--- config.mk ---
export PLATFORM = ihp-sg13g2
export DESIGN_NAME = ahb_bram_slave_flat
export DESIGN_NICKNAME = d
export VERILOG_FILES = /design/src/rtl/ahb_bram_slave_pkg.sv /design/src/rtl/ahb_bram_slave_if.sv /design/src/rtl/ahb_byteen_dec.sv /design/src/rtl/ahb_bram_slave.sv /design/src/flat_wrapper.sv
export SDC_FILE = /design/constraint.sdc
export NUM_CORES = 1
export LEC_CHECK = 0
export BUFFER_PORTS_ARGS = -buffer_cell sg13g2_buf_2
export CORE_UTILIZATION = 29
export DETAILED_ROUTE_END_ITERATION = 8
export GPL_TIMING_DRIVEN = 0
export PLACE_DENSITY = 0.79
export SETUP_SLACK_MARGIN = 0.1
export SYNTH_ARGS = -nofsm -noshare
export SYNTH_HDL_FRONTEND = slang
export SYNTH_SLANG_ARGS = --single-unit
--- constraint.sdc ---
create_clock -name clk -period 0.8 [get_ports clk]
set_input_delay 0.04 -clock clk [delete_from_list [all_inputs] [get_ports clk]]
set_output_delay 0.04 -clock clk [all_outputs]
set_load 0.1 [all_outputs]
--- src/rtl/ahb_bram_slave_pkg.sv ---
// Shared AHB-Lite encodings for the BRAM responder.
// Ports: none (package). Provides HTRANS_*, HSIZE_* and HRESP_* constants.
// Latency: n/a. Backpressure: n/a.
package ahb_bram_slave_pkg;

    localparam logic [1:0] HTRANS_IDLE   = 2'b00;
    localparam logic [1:0] HTRANS_BUSY   = 2'b01;
    localparam logic [1:0] HTRANS_NONSEQ = 2'b10;
    localparam logic [1:0] HTRANS_SEQ    = 2'b11;

    localparam logic [2:0] HSIZE_8  = 3'b000;
    localparam logic [2:0] HSIZE_16 = 3'b001;
    localparam logic [2:0] HSIZE_32 = 3'b010;

    localparam logic HRESP_OKAY  = 1'b0;
    localparam logic HRESP_ERROR = 1'b1;

endpackage

--- src/rtl/ahb_bram_slave_if.sv ---
// AHB-Lite bus bundle between a master/decoder and the BRAM responder.
// Ports: hsel/haddr/hwrite/hsize/htrans/hwdata/hready towards the slave; hreadyout/hresp/hrdata back.
// Latency: n/a (wires only). Backpressure: carried by hready/hreadyout.
interface ahb_bram_slave_if;
    import ahb_bram_slave_pkg::*;

    logic        hsel;
    logic [31:0] haddr;
    logic        hwrite;
    logic [2:0]  hsize;
    logic [1:0]  htrans;
    logic [31:0] hwdata;
    logic        hready;
    logic        hreadyout;
    logic        hresp;
    logic [31:0] hrdata;

    modport slave (
        input  hsel, haddr, hwrite, hsize, htrans, hwdata, hready,
        output hreadyout, hresp, hrdata
    );

    modport master (
        output hsel, haddr, hwrite, hsize, htrans, hwdata, hready,
        input  hreadyout, hresp, hrdata
    );

endinterface

--- src/rtl/ahb_byteen_dec.sv ---
// Byte-lane decoder: maps HSIZE and the two low address bits to BRAM byte enables.
// Ports: hsize_i, addr_lo_i in; byteen_o (4 lanes), misalign_o out.
// Latency: combinational. Backpressure: none.
module ahb_byteen_dec
    import ahb_bram_slave_pkg::*;
(
    input  logic [2:0] hsize_i,
    input  logic [1:0] addr_lo_i,
    output logic [3:0] byteen_o,
    output logic       misalign_o
);

    always_comb begin
        byteen_o   = 4'b0000;
        misalign_o = 1'b0;
        case (hsize_i)
            HSIZE_8:  byteen_o = 4'b0001 << addr_lo_i;
            HSIZE_16: begin
                // Bit 0 is ignored for lane selection, so a misaligned
                // halfword lands on its aligned lanes when errors are off.
                byteen_o   = addr_lo_i[1] ? 4'b1100 : 4'b0011;
                misalign_o = addr_lo_i[0];
            end
            HSIZE_32: begin
                byteen_o   = 4'b1111;
                misalign_o = |addr_lo_i;
            end
            default: byteen_o = 4'b0000;
        endcase
    end

endmodule

--- src/rtl/ahb_bram_slave.sv ---
// AHB-Lite responder mapping a synchronous block RAM onto the system bus.
// Latency: writes 1 data-phase cycle (zero wait), reads 2 (one wait state), errors 2.
// Backpressure: hreadyout low in RD_WAIT/ERR1; no accept while bus hready_i is low.
// Ports: clk, resetn (async active-low), bus (AHB slave modport), bram_* towards the RAM.
// Build option: define AHB_BRAM_SLV_ERR_EN for ERROR responses on oversize,
// misaligned or out-of-window transfers; without it addresses are aligned/wrapped.
module ahb_bram_slave
    import ahb_bram_slave_pkg::*;
#(
    parameter int AWID     = 10,
    parameter int WIN_BITS = 18
) (
    input  logic                clk,
    input  logic                resetn,
    ahb_bram_slave_if.slave     bus,
    output logic [AWID-1:0]     bram_addr_o,
    output logic                bram_wren_o,
    output logic [3:0]          bram_byteen_o,
    output logic [31:0]         bram_wrdata_o,
    input  logic [31:0]         bram_rddata_i
);

    typedef enum logic [2:0] {
        S_IDLE,
        S_WR_DATA,
        S_RD_WAIT,
        S_RD_DATA
`ifdef AHB_BRAM_SLV_ERR_EN
        ,
        S_ERR1,
        S_ERR2
`endif
    } state_t;

    state_t          state_q, state_d, accept_tgt;
    logic [AWID-1:0] addr_q;
    logic [3:0]      byteen_q;
    logic [3:0]      byteen;
    logic            misalign;
    logic            rdy;
    logic            accept;

    ahb_byteen_dec u_byteen_dec (
        .hsize_i    (bus.hsize),
        .addr_lo_i  (bus.haddr[1:0]),
        .byteen_o   (byteen),
        .misalign_o (misalign)
    );

    // Only stalling states drop ready; everything else may take a pipelined
    // address phase in the same cycle as its own data phase.
    always_comb begin
        rdy = 1'b1;
        if (state_q == S_RD_WAIT) rdy = 1'b0;
`ifdef AHB_BRAM_SLV_ERR_EN
        if (state_q == S_ERR1) rdy = 1'b0;
`endif
    end

    assign accept = bus.hsel & bus.hready & bus.htrans[1] & rdy;

`ifdef AHB_BRAM_SLV_ERR_EN
    logic xfer_err;
    assign xfer_err = (bus.hsize > HSIZE_32) | misalign
                    | (|bus.haddr[WIN_BITS-1:AWID+2]);
    assign accept_tgt = xfer_err    ? S_ERR1
                      : bus.hwrite ? S_WR_DATA : S_RD_WAIT;

    logic unused_ok;
    assign unused_ok = ^{bus.haddr[31:WIN_BITS], bus.htrans[0]};
`else
    // Word index drops haddr[1:0] (forced alignment) and keeps only AWID
    // bits, so out-of-window addresses wrap around the RAM.
    assign accept_tgt = bus.hwrite ? S_WR_DATA : S_RD_WAIT;

    logic unused_ok;
    assign unused_ok = ^{bus.haddr[31:AWID+2], bus.htrans[0], misalign};
`endif

    always_ff @(posedge clk or negedge resetn) begin
        if (!resetn) begin
            state_q  <= S_IDLE;
            addr_q   <= '0;
            byteen_q <= '0;
        end else begin
            state_q <= state_d;
            if (accept) begin
                addr_q   <= bus.haddr[AWID+1:2];
                byteen_q <= byteen;
            end
        end
    end

    always_comb begin
        state_d       = state_q;
        bus.hreadyout = rdy;
        bus.hresp     = HRESP_OKAY;
        bus.hrdata    = '0;
        bram_addr_o   = addr_q;
        bram_wren_o   = 1'b0;
        bram_byteen_o = 4'b0000;
        bram_wrdata_o = '0;
        case (state_q)
            S_IDLE: begin
                if (accept) state_d = accept_tgt;
            end
            S_WR_DATA: begin
                bram_wren_o   = 1'b1;
                bram_byteen_o = byteen_q;
                bram_wrdata_o = bus.hwdata;
                if (accept)          state_d = accept_tgt;
                else if (bus.hready) state_d = S_IDLE;
            end
            S_RD_WAIT: begin
                state_d = S_RD_DATA;
            end
            S_RD_DATA: begin
                bus.hrdata = bram_rddata_i;
                if (accept)          state_d = accept_tgt;
                else if (bus.hready) state_d = S_IDLE;
            end
`ifdef AHB_BRAM_SLV_ERR_EN
            S_ERR1: begin
                bus.hresp = HRESP_ERROR;
                state_d   = S_ERR2;
            end
            S_ERR2: begin
                bus.hresp = HRESP_ERROR;
                if (accept)          state_d = accept_tgt;
                else if (bus.hready) state_d = S_IDLE;
            end
`endif
            default: state_d = S_IDLE;
        endcase
    end

endmodule

--- src/flat_wrapper.sv ---
// flat-port wrapper written by rule: the top's interface ports become plain ports
module ahb_bram_slave_flat import ahb_bram_slave_pkg::*;
#(
    parameter int AWID     = 10,
    parameter int WIN_BITS = 18
)
  (clk, resetn, bram_addr_o, bram_wren_o, bram_byteen_o, bram_wrdata_o, bram_rddata_i, bus_hsel, bus_haddr, bus_hwrite, bus_hsize, bus_htrans, bus_hwdata, bus_hready, bus_hreadyout, bus_hresp, bus_hrdata);
  ahb_bram_slave_if bus_i ();
  input  logic clk;
  input  logic resetn;
  output logic [AWID-1:0] bram_addr_o;
  output logic bram_wren_o;
  output logic [3:0] bram_byteen_o;
  output logic [31:0] bram_wrdata_o;
  input  logic [31:0] bram_rddata_i;
  input wire logic [$bits(bus_i.hsel)-1:0] bus_hsel;
  input wire logic [$bits(bus_i.haddr)-1:0] bus_haddr;
  input wire logic [$bits(bus_i.hwrite)-1:0] bus_hwrite;
  input wire logic [$bits(bus_i.hsize)-1:0] bus_hsize;
  input wire logic [$bits(bus_i.htrans)-1:0] bus_htrans;
  input wire logic [$bits(bus_i.hwdata)-1:0] bus_hwdata;
  input wire logic [$bits(bus_i.hready)-1:0] bus_hready;
  output wire logic [$bits(bus_i.hreadyout)-1:0] bus_hreadyout;
  output wire logic [$bits(bus_i.hresp)-1:0] bus_hresp;
  output wire logic [$bits(bus_i.hrdata)-1:0] bus_hrdata;
  assign bus_i.hsel = bus_hsel;
  assign bus_i.haddr = bus_haddr;
  assign bus_i.hwrite = bus_hwrite;
  assign bus_i.hsize = bus_hsize;
  assign bus_i.htrans = bus_htrans;
  assign bus_i.hwdata = bus_hwdata;
  assign bus_i.hready = bus_hready;
  assign bus_hreadyout = bus_i.hreadyout;
  assign bus_hresp = bus_i.hresp;
  assign bus_hrdata = bus_i.hrdata;
  ahb_bram_slave #(.AWID(AWID), .WIN_BITS(WIN_BITS)) u_core (.clk(clk), .resetn(resetn), .bus(bus_i), .bram_addr_o(bram_addr_o), .bram_wren_o(bram_wren_o), .bram_byteen_o(bram_byteen_o), .bram_wrdata_o(bram_wrdata_o), .bram_rddata_i(bram_rddata_i));
endmodule
==> results of run 1 <==
[placed cells by master, fill, tap and decap left out]
cell type,n
and2_2,68
nand2b_1,2
nand4_1,1
buf_2,97
tielo,1
nor2b_2,2
or2_1,1
and2_1,2
buf_1,12
nor2b_1,1
dfrbpq_1,14
nand2_1,3
buf_4,5
buf_8,55
o21ai_1,9
a21oi_1,4
inv_4,1
nand3_1,3
mux2_1,10
nor2_2,1
dfrbpq_2,2
inv_1,1
buf_16,34
[path summary, 6_finish.rpt]
path / cells past startpoint / start / slack (ns) / endpoint
setup / recovery: 7 / u_core.state_q[0] / -0.25 / bram_wrdata_o[12]
hold / removal: 1 / resetn / 0.02 / u_core.bram_addr_o[9]
setup reg to reg: 7 / u_core.state_q[1] / -0.12 / u_core.byteen_q[2]
hold reg to reg: 2 / u_core.byteen_q[3] / 0.30 / u_core.byteen_q[3]
max in group asynchronous: 3 / resetn / 0.21 / u_core.byteen_q[2]
min in group clk: 2 / bus_hwrite / 0.02 / u_core.state_q[1]
[cells by family (layout without fill, tap and decap cells)]
group	after synthesis	after routing	synth area share, %
muxes	10	10	9.27
buffers and inverters	12	205	5.28
AOI/OAI and AO/OA	13	13	6.02
DFF	16	16	40.0
other	1	1	0.371
and+or+nand+nor	84	84	39.0
[metal layers]
metal | up-vias | part of all wire [%] | GRT usage [%]
Metal3 | 62 | 33 | 12.8
Metal5 | - | 0 | 0
Metal1 | 826 | - | -
Metal2 | 977 | 65 | 32.5
Metal4 | 0 | 2.2 | 0.278
[through the flow]
step                util (%)  power [uW]  setup WS, ns
floorplan                  -        5860       -0.0519
global placement        58.5        6780       -0.0787
detailed placement      59.6        6870        -0.539
CTS                     86.7        9440        -0.230
global route            90.8       10300        -0.300
finish                  90.8       10100        -0.249
[timing repair]
action,CTS,global route
setup endpoints to repair,84,85
pin swaps,11,9
setup buffers,9,2
resized for setup,187,14
[power by group through the flow]
stage               logic, uW  clock network (uW)  registers, uW
finish                   8000                 482           1570
global route             8180                 519           1590
CTS                      7440                 456           1540
detailed placement       5300                   0           1570
global placement         5210                   0           1560
floorplan                3700                   0           2170
[state kept, by name, indices dropped and copies added (netlist names)]
register            flops
u_core.bram_addr_o     10
u_core.byteen_q         4
u_core.state_q          2
[final cells by class]
class,instances,area share (%)
Timing Repair Buffer,185,58.4
Tie cell,1,0.123
Sequential cell,16,13.4
Buffer,10,5.95
Clock buffer,8,1.60
Multi-Input combinational cell,107,20.2
Inverter,2,0.278
==> impl_results.md, run 1 <==
* FF+latch count, synth at 16
* Chip Width at 117 um
* Crit. End Element: output pin
* Placed Area at 0.00386 mm2
* Routed Metal4 length at 281 um
* Initial DRT Pass Iterations at 4
* Final Critical Period at 1.05 ns
* Register area at 787 um2
* Clock buffer depth at 2
* Metal3 WL at 4.22 mm
* Measured slew at the worst slew-check pin at 0.300 ns
* Final ANT Viol Nets at 0
* Final worst path period share at 131%
* Post-synthesis cell area at 0.00196 mm2
* Setup ws final at -0.249 ns
* TritonCTS buffer count at 5
* Setup-failing EPs final at 83
* Max VDD drop at 0.0131 V
* Ys flop type: dfrbpq_1
* DR vias at 1,865
* DP HPWL at 7.17 mm
* Max incr delay on CP at 0.19 ns
* Final Hold Viols at 0
* Synth Warn # at 1
* P per Cell Area at 1710 mW/mm2
* Synth top cells by count: and2_1, dfrbpq_1, mux2_1
* Htree depth at 2
* Area growth syn-to-layout at 200%
* Synth area leader: dfrbpq_1
* Slew Limit Fails at 0
* Register share of total power at 15.6%
* First-pass GRT wire length at 15.4 mm
* Fmax achieved at 0.954 GHz
* Share of layout cells above drive strength 1 at 80.5%
* Clock slew at reported path FFs at 0.04 ns
* RSZ-0062 raised after global routing: true
* Area occupied by multi-input gates at 0.00119 mm2
* Max-cap violations at 0
* Synth top area share at 40.0%
* Clock share of power at 4.8%
* Cell variety after synth at 18
* Crit path arrival time at 1.01 ns
* Setup_tns at -14.61 ns
* Slew HR at 88.0%
* Critical path launch point type: flip-flop
* Clock Latency Late Sink at 0.19 ns
* Fillcell total at 155
* Die span in y at 117 um
* Sw Ratio at 47.3%
* Site Rows at 21
* Largest net degree at the start of global routing at 9
* Clock root cell: buf_4
* Hold/Removal Path Class: in -> async
* Initial DRC Count at 155
* CTS Sinks at 16
* Status: finished, violations left
* Mapped Nets at 242
* CP bufs+invs at 5
* Die area at 0.0137 mm2
* Power Internal at 5300 uW
* I/O Buffers at 164
* Post-Syn Area per Cell at 14.4 um2
* Overall routing resource usage at 10.7%
* Comb pwr share at 79.6%
* RD Place Congestion at 0.565
* I/O Pins at 187
* TritonCTS clock tree: done
* Starting Density at 30.2%
* Initial antenna violation count at 0
* Cells after Synth at 136
* Final Net Count at 434
* CP max-delay cell: dfrbpq_2
* Diode count at 0
* Grt ovf at 0
* Leakage at 0.161 uW
* Design Area, Final at 0.00588 mm2
* DRC violations left at 0
* Largest cells by area after synthesis: dfrbpq_1, and2_1, mux2_1
* N_taps at 0
* Worst hold slack at 0.0195 ns
* Clock skew at 0.00696 ns
* Pins over their fanout limit at 0
* Crit-path most repeated cell: buf_16
* Hold buffers post-CTS at 0
* Metal2 wire length at 8.33 mm
* Via density at 5.67
* Top-count cell post-synth: and2_1
* Total Wirelength at 12.8 mm
* Critical Path RT at 0.76 ns
* Routed WL per cell at 39.0 um
* Sequential share of the synthesized area at 40.0%
* Crit path max fanout at 8
* CP Cell Sequence: nor2b_2 -> buf_8 -> buf_16 -> buf_16 -> buf_16 -> and2_2 -> buf_8
* Vias in the first global route at 1,742
* Failing checks: negative setup slack
* Finished Layout Cells at 329
* CP top delay family: buffers and inverters
* WS Path Type: reg -> out
* Placed Instances at 310
* Net switching power at 4760 uW
* Core footprint at 0.00648 mm2
No activity file was read; power rests on OpenSTA's default activity.
==> run 2, diff against run 1 <==
- CTS_BUF_LIST: not set -> sg13g2_buf_8 sg13g2_buf_16
- CTS_CLUSTER_SIZE: not set -> 7
==> impl_results.md, run 2 (synthesized netlist as in run 1, its figures left out) <==
* RSZ-0062 raised after global routing: true
* Starting Density at 30.2%
* Setup-failing EPs final at 84
* Setup ws final at -0.253 ns
* Clock buffer depth at 2
* Via density at 5.74
* CP Cell Sequence: nor2b_2 -> buf_8 -> buf_16 -> buf_16 -> buf_1 -> and2_2 -> buf_8
* Final Critical Period at 1.05 ns
* Die area at 0.0137 mm2
* Die span in y at 117 um
* DP HPWL at 7.17 mm
* Vias in the first global route at 1,665
* Failing checks: negative setup slack
* Sw Ratio at 46.8%
* Metal3 WL at 4.25 mm
* Leakage at 0.162 uW
* TritonCTS buffer count at 5
* Max reg flops at 10
* Total Wirelength at 13.0 mm
* Clock slew at reported path FFs at 0.02 ns
* Largest net degree at the start of global routing at 9
* Htree depth at 2
* Design Area, Final at 0.00587 mm2
* Area growth syn-to-layout at 200%
* I/O Pins at 187
* Clock share of power at 7.1%
* Status: finished, violations left
* Net switching power at 4790 uW
* DRC violations left at 0
* Comb pwr share at 77.4%
* Crit path arrival time at 1.01 ns
* Initial DRT Pass Iterations at 4
* Max incr delay on CP at 0.20 ns
* CP max-delay cell: dfrbpq_2
* Critical Path RT at 0.76 ns
* CTS Sinks at 16
* Share of layout cells above drive strength 1 at 80.1%
* Crit path max fanout at 6
* Initial DRC Count at 142
* Slew HR at 89.2%
* Slew Limit Fails at 0
* DR vias at 1,901
* N_taps at 0
* WS Path Type: reg -> out
* Critical path launch point type: flip-flop
* Clock Latency Late Sink at 0.14 ns
* Clock root cell: buf_8
* Max VDD drop at 0.0372 V
* Routed Metal4 length at 617 um
* Post-Place Worst Slack at -0.539 ns
* Site Rows at 21
* Diode count at 0
* Setup_tns at -12.95 ns
* Register share of total power at 15.4%
* Core footprint at 0.00648 mm2
* Metal2 wire length at 8.12 mm
* Max-cap violations at 0
* Chip Width at 117 um
* Placed Area at 0.00386 mm2
* Fmax achieved at 0.950 GHz
* Final Net Count at 436
* Most common cell after layout, fill and taps aside: buf_2
* Pins over their fanout limit at 0
* Routed WL per cell at 39.2 um
* Final ANT Viol Nets at 0
* Clock skew at 0.00281 ns
* RD Place Congestion at 0.565
* Crit. End Element: output pin
* Final Power at 10,200 uW
* Overall routing resource usage at 10.5%
* Initial antenna violation count at 0
* I/O Buffers at 164
* Placed Instances at 310
* Finished Layout Cells at 331
* TritonCTS clock tree: done
* First-pass GRT wire length at 15.2 mm
* Hold buffers post-CTS at 0
* Measured slew at the worst slew-check pin at 0.271 ns
* Grt ovf at 0
* Hold/Removal Path Class: in -> reg
* Most frequent cells in the layout: buf_2, and2_2, buf_8, buf_16, dfrbpq_1
* P per Cell Area at 1740 mW/mm2
* Final Hold Viols at 0
* Final worst path period share at 132%
* Power Internal at 5440 uW
## run 2: path summary, 6_finish.rpt
kind	start	endpoint	slack [ns]	depth (start not counted)
min in group asynchronous	resetn	u_core.bram_addr_o[9]	0.07	1
max in group asynchronous	resetn	u_core.byteen_q[0]	0.15	3
worst min-delay path	bus_hwrite	u_core.state_q[1]	0.05	2
worst max-delay path	u_core.state_q[0]	bram_wrdata_o[26]	-0.25	7
worst max register to register	u_core.state_q[0]	u_core.byteen_q[0]	-0.16	7
worst min register to register	u_core.byteen_q[1]	u_core.byteen_q[1]	0.31	2
## run 2: power by group through the flow
| stage | combinational (uW) | clock (uW) | sequential, uW |
|---|---|---|---|
| 2_1_floorplan | 3700 | 0 | 2170 |
| 3_3_place_gp | 5210 | 0 | 1560 |
| 3_5_place_dp | 5300 | 0 | 1570 |
| 4_1_cts | 7410 | 695 | 1550 |
| 5_1_grt | 8110 | 778 | 1600 |
| 6_report | 7920 | 730 | 1580 |
## run 2: final cells by class
class	count	area [um2]
clock inverter	3	16.3
multi-input combinational	107	1190
buffer	10	350
inverter	2	16.3
clock buffer	5	118
sequential	16	787
tie	1	7.26
timing repair buffer	187	3380
fill	148	608
## run 2: routing by layer
layer | global-route usage, % | vias to the layer above | part of all wire (%)
Metal1 | - | 831 | -
Metal5 | 0 | - | 0
Metal2 | 32.3 | 979 | 63
Metal3 | 12.3 | 91 | 33
Metal4 | 0.348 | 0 | 4.8
## run 2: through the flow
stage / hold WS [ns] / util (%)
after floorplan: 0.121 / -
after global placement: 0.194 / 58.5
after detailed placement: 0.194 / 59.6
after CTS: 0.0505 / 86.8
after global routing: 0.0440 / 90.6
final: 0.0547 / 90.6
## run 2: timing repair
action | CTS | global route
pin swaps | 11 | 8
gates cloned | 0 | 0
gates resized for setup | 187 | 12
setup buffers | 8 | 5
endpoints found under the setup margin | 84 | 84
## run 2: critical path: cells and delay by family (launching register included)
kind	cells	cell delay (ns)
buf+inv	5	0.42
simple gates	2	0.25
flops	1	0.20
==> run 3, diff against run 2 <==
- PLACE_DENSITY: 0.79 -> 0.81
- SKIP_LAST_GASP: not set -> 1
==> impl_results.md, run 3 (synthesized netlist as in run 1, its figures left out) <==
* Status: finished, violations left
* Failing checks: negative setup slack
* Metal3 usage at 11.9%
* Final worst path period share at 127%
* Initial DRT Pass Iterations at 4
* Overall routing resource usage at 10.3%
* DR vias at 1,810
* Fillcell total at 143
* Core Util, Final at 91.0%
* Die area at 0.0137 mm2
* Routed WL per cell at 36.5 um
* Clock slew at reported path FFs at 0.02 ns
* CP top delay family: buffers and inverters
* Critical Path RT at 0.76 ns
* DP HPWL at 7.34 mm
* Max reg flops at 10
* Worst hold slack at 0.0601 ns
* Setup-failing EPs final at 84
* Largest net degree at the start of global routing at 9
* Vias in the first global route at 1,701
* Final Hold Viols at 0
* Leakage at 0.162 uW
* P per Cell Area at 1730 mW/mm2
* Measured slew at the worst slew-check pin at 0.285 ns
* Gr busiest metal: Metal2
* CP bufs+invs at 5
* I/O Buffers at 164
* CP Cell Sequence: nor2b_2 -> buf_8 -> buf_16 -> buf_16 -> buf_16 -> and2_2 -> buf_16
* WS Path Type: reg -> out
* Crit path max fanout at 8
* TritonCTS buffer count at 5
* Placed Area at 0.00386 mm2
* Initial DRC Count at 109
* Clock skew at 0.00402 ns
* Setup ws final at -0.212 ns
* Crit-path most repeated cell: buf_16
* Setup_tns at -12.70 ns
* Final Power at 10,200 uW
* Share of layout cells above drive strength 1 at 80.5%
* Die span in y at 117 um
* Fmax achieved at 0.988 GHz
* Clock root cell: buf_8
* Routing usage on Metal2 at 32.1%
* Max incr delay on CP at 0.19 ns
* Clock buffer depth at 2
* Register area at 787 um2
* Area occupied by multi-input gates at 0.00119 mm2
* Final Critical Period at 1.01 ns
* Critical path launch point type: flip-flop
* Clock Latency Late Sink at 0.14 ns
* Most common cell after layout, fill and taps aside: buf_2
* Pins over their fanout limit at 0
* Area growth syn-to-layout at 201%
* Initial antenna violation count at 0
* GR Layer Usage Metal4 at 0%
* Max VDD drop at 0.0139 V
* Most frequent cells in the layout: buf_2, buf_8, and2_2, buf_16, dfrbpq_1
* CTS Sinks at 16
* RD Place Congestion at 0.584
* Grt ovf at 0
* Design Area, Final at 0.00590 mm2
* CP max-delay cell: dfrbpq_2
* Crit path arrival time at 0.97 ns
* Crit. End Element: output pin
* Htree depth at 2
* Max-cap violations at 0
* Site Rows at 21
* Hold/Removal Path Class: in -> reg
* TritonCTS clock tree: done
* DRC violations left at 0
* N_taps at 0
* Total Wirelength at 12.1 mm
* First-pass GRT wire length at 14.9 mm
* Final ANT Viol Nets at 0
* Starting Density at 30.2%
* Final Net Count at 438
* RSZ-0062 raised after global routing: true
* Core footprint at 0.00648 mm2
* Chip Width at 117 um
* Slew Limit Fails at 0
* Slew HR at 88.6%
* I/O Pins at 187
* Diode count at 0
* Via density at 5.44
run 3: cell types whose count changed in the layout (fill, tap and decap cells not counted):
cell	before	now
buf_1	11	10
buf_16	31	29
buf_8	63	68
inv_4	1	0
inv_8	0	1
run 3: worst register-to-register path: stages (launching register included):
cell	delay (ns)
dfrbpq_2	0.20
buf_1	0.10
nor2b_2	0.16
nor2_2	0.06
buf_8	0.09
buf_16	0.08
mux2_1	0.13
run 3: metal layers:
metal   wire length, um  share of wire (%)
Metal5                0                  0
Metal4              549                4.5
Metal3             4010                 33
Metal2             7580                 62
run 3: timing repair:
action                                  in CTS  in global routing
endpoints found under the setup margin      84                 84
pin swaps                                    9                 12
gates resized for setup                    190                 12
setup buffers                                9                  6
hold buffers                                 0                  0
run 3: power by group:
part,switching [uW],internal (uW)
registers,117,1460
clock network,230,470
logic,4380,3520
run 3: layout make-up:
| type | count | area share [%] |
|---|---|---|
| tie cells | 1 | 0.123 |
| repair buffers | 189 | 57.7 |
| inverters | 2 | 0.400 |
| flip-flops and latches | 16 | 13.4 |
| plain buffers | 10 | 5.94 |
| clock buffers | 5 | 2.00 |
| clock inverters | 3 | 0.277 |
| multi-input cells | 107 | 20.2 |
run 3: worst paths after layout:
path,from,endpoint,slack [ns],cells after the start
max,u_core.state_q[0],bram_byteen_o[2],-0.21,7
min,bus_hwrite,u_core.state_q[1],0.06,2
max reg2reg,u_core.state_q[1],u_core.bram_addr_o[4],-0.14,6
min reg2reg,u_core.byteen_q[1],u_core.byteen_q[1],0.31,2
max in group asynchronous,resetn,u_core.byteen_q[1],0.18,3
min in group asynchronous,resetn,u_core.bram_addr_o[8],0.07,1
run 3: metrics by stage:
stage	cells	setup WS [ns]
4_1_cts	327	-0.201
6_report	333	-0.212
2_1_floorplan	136	-0.0519
5_1_grt	333	-0.257
3_3_place_gp	300	-0.0796
3_5_place_dp	310	-0.580
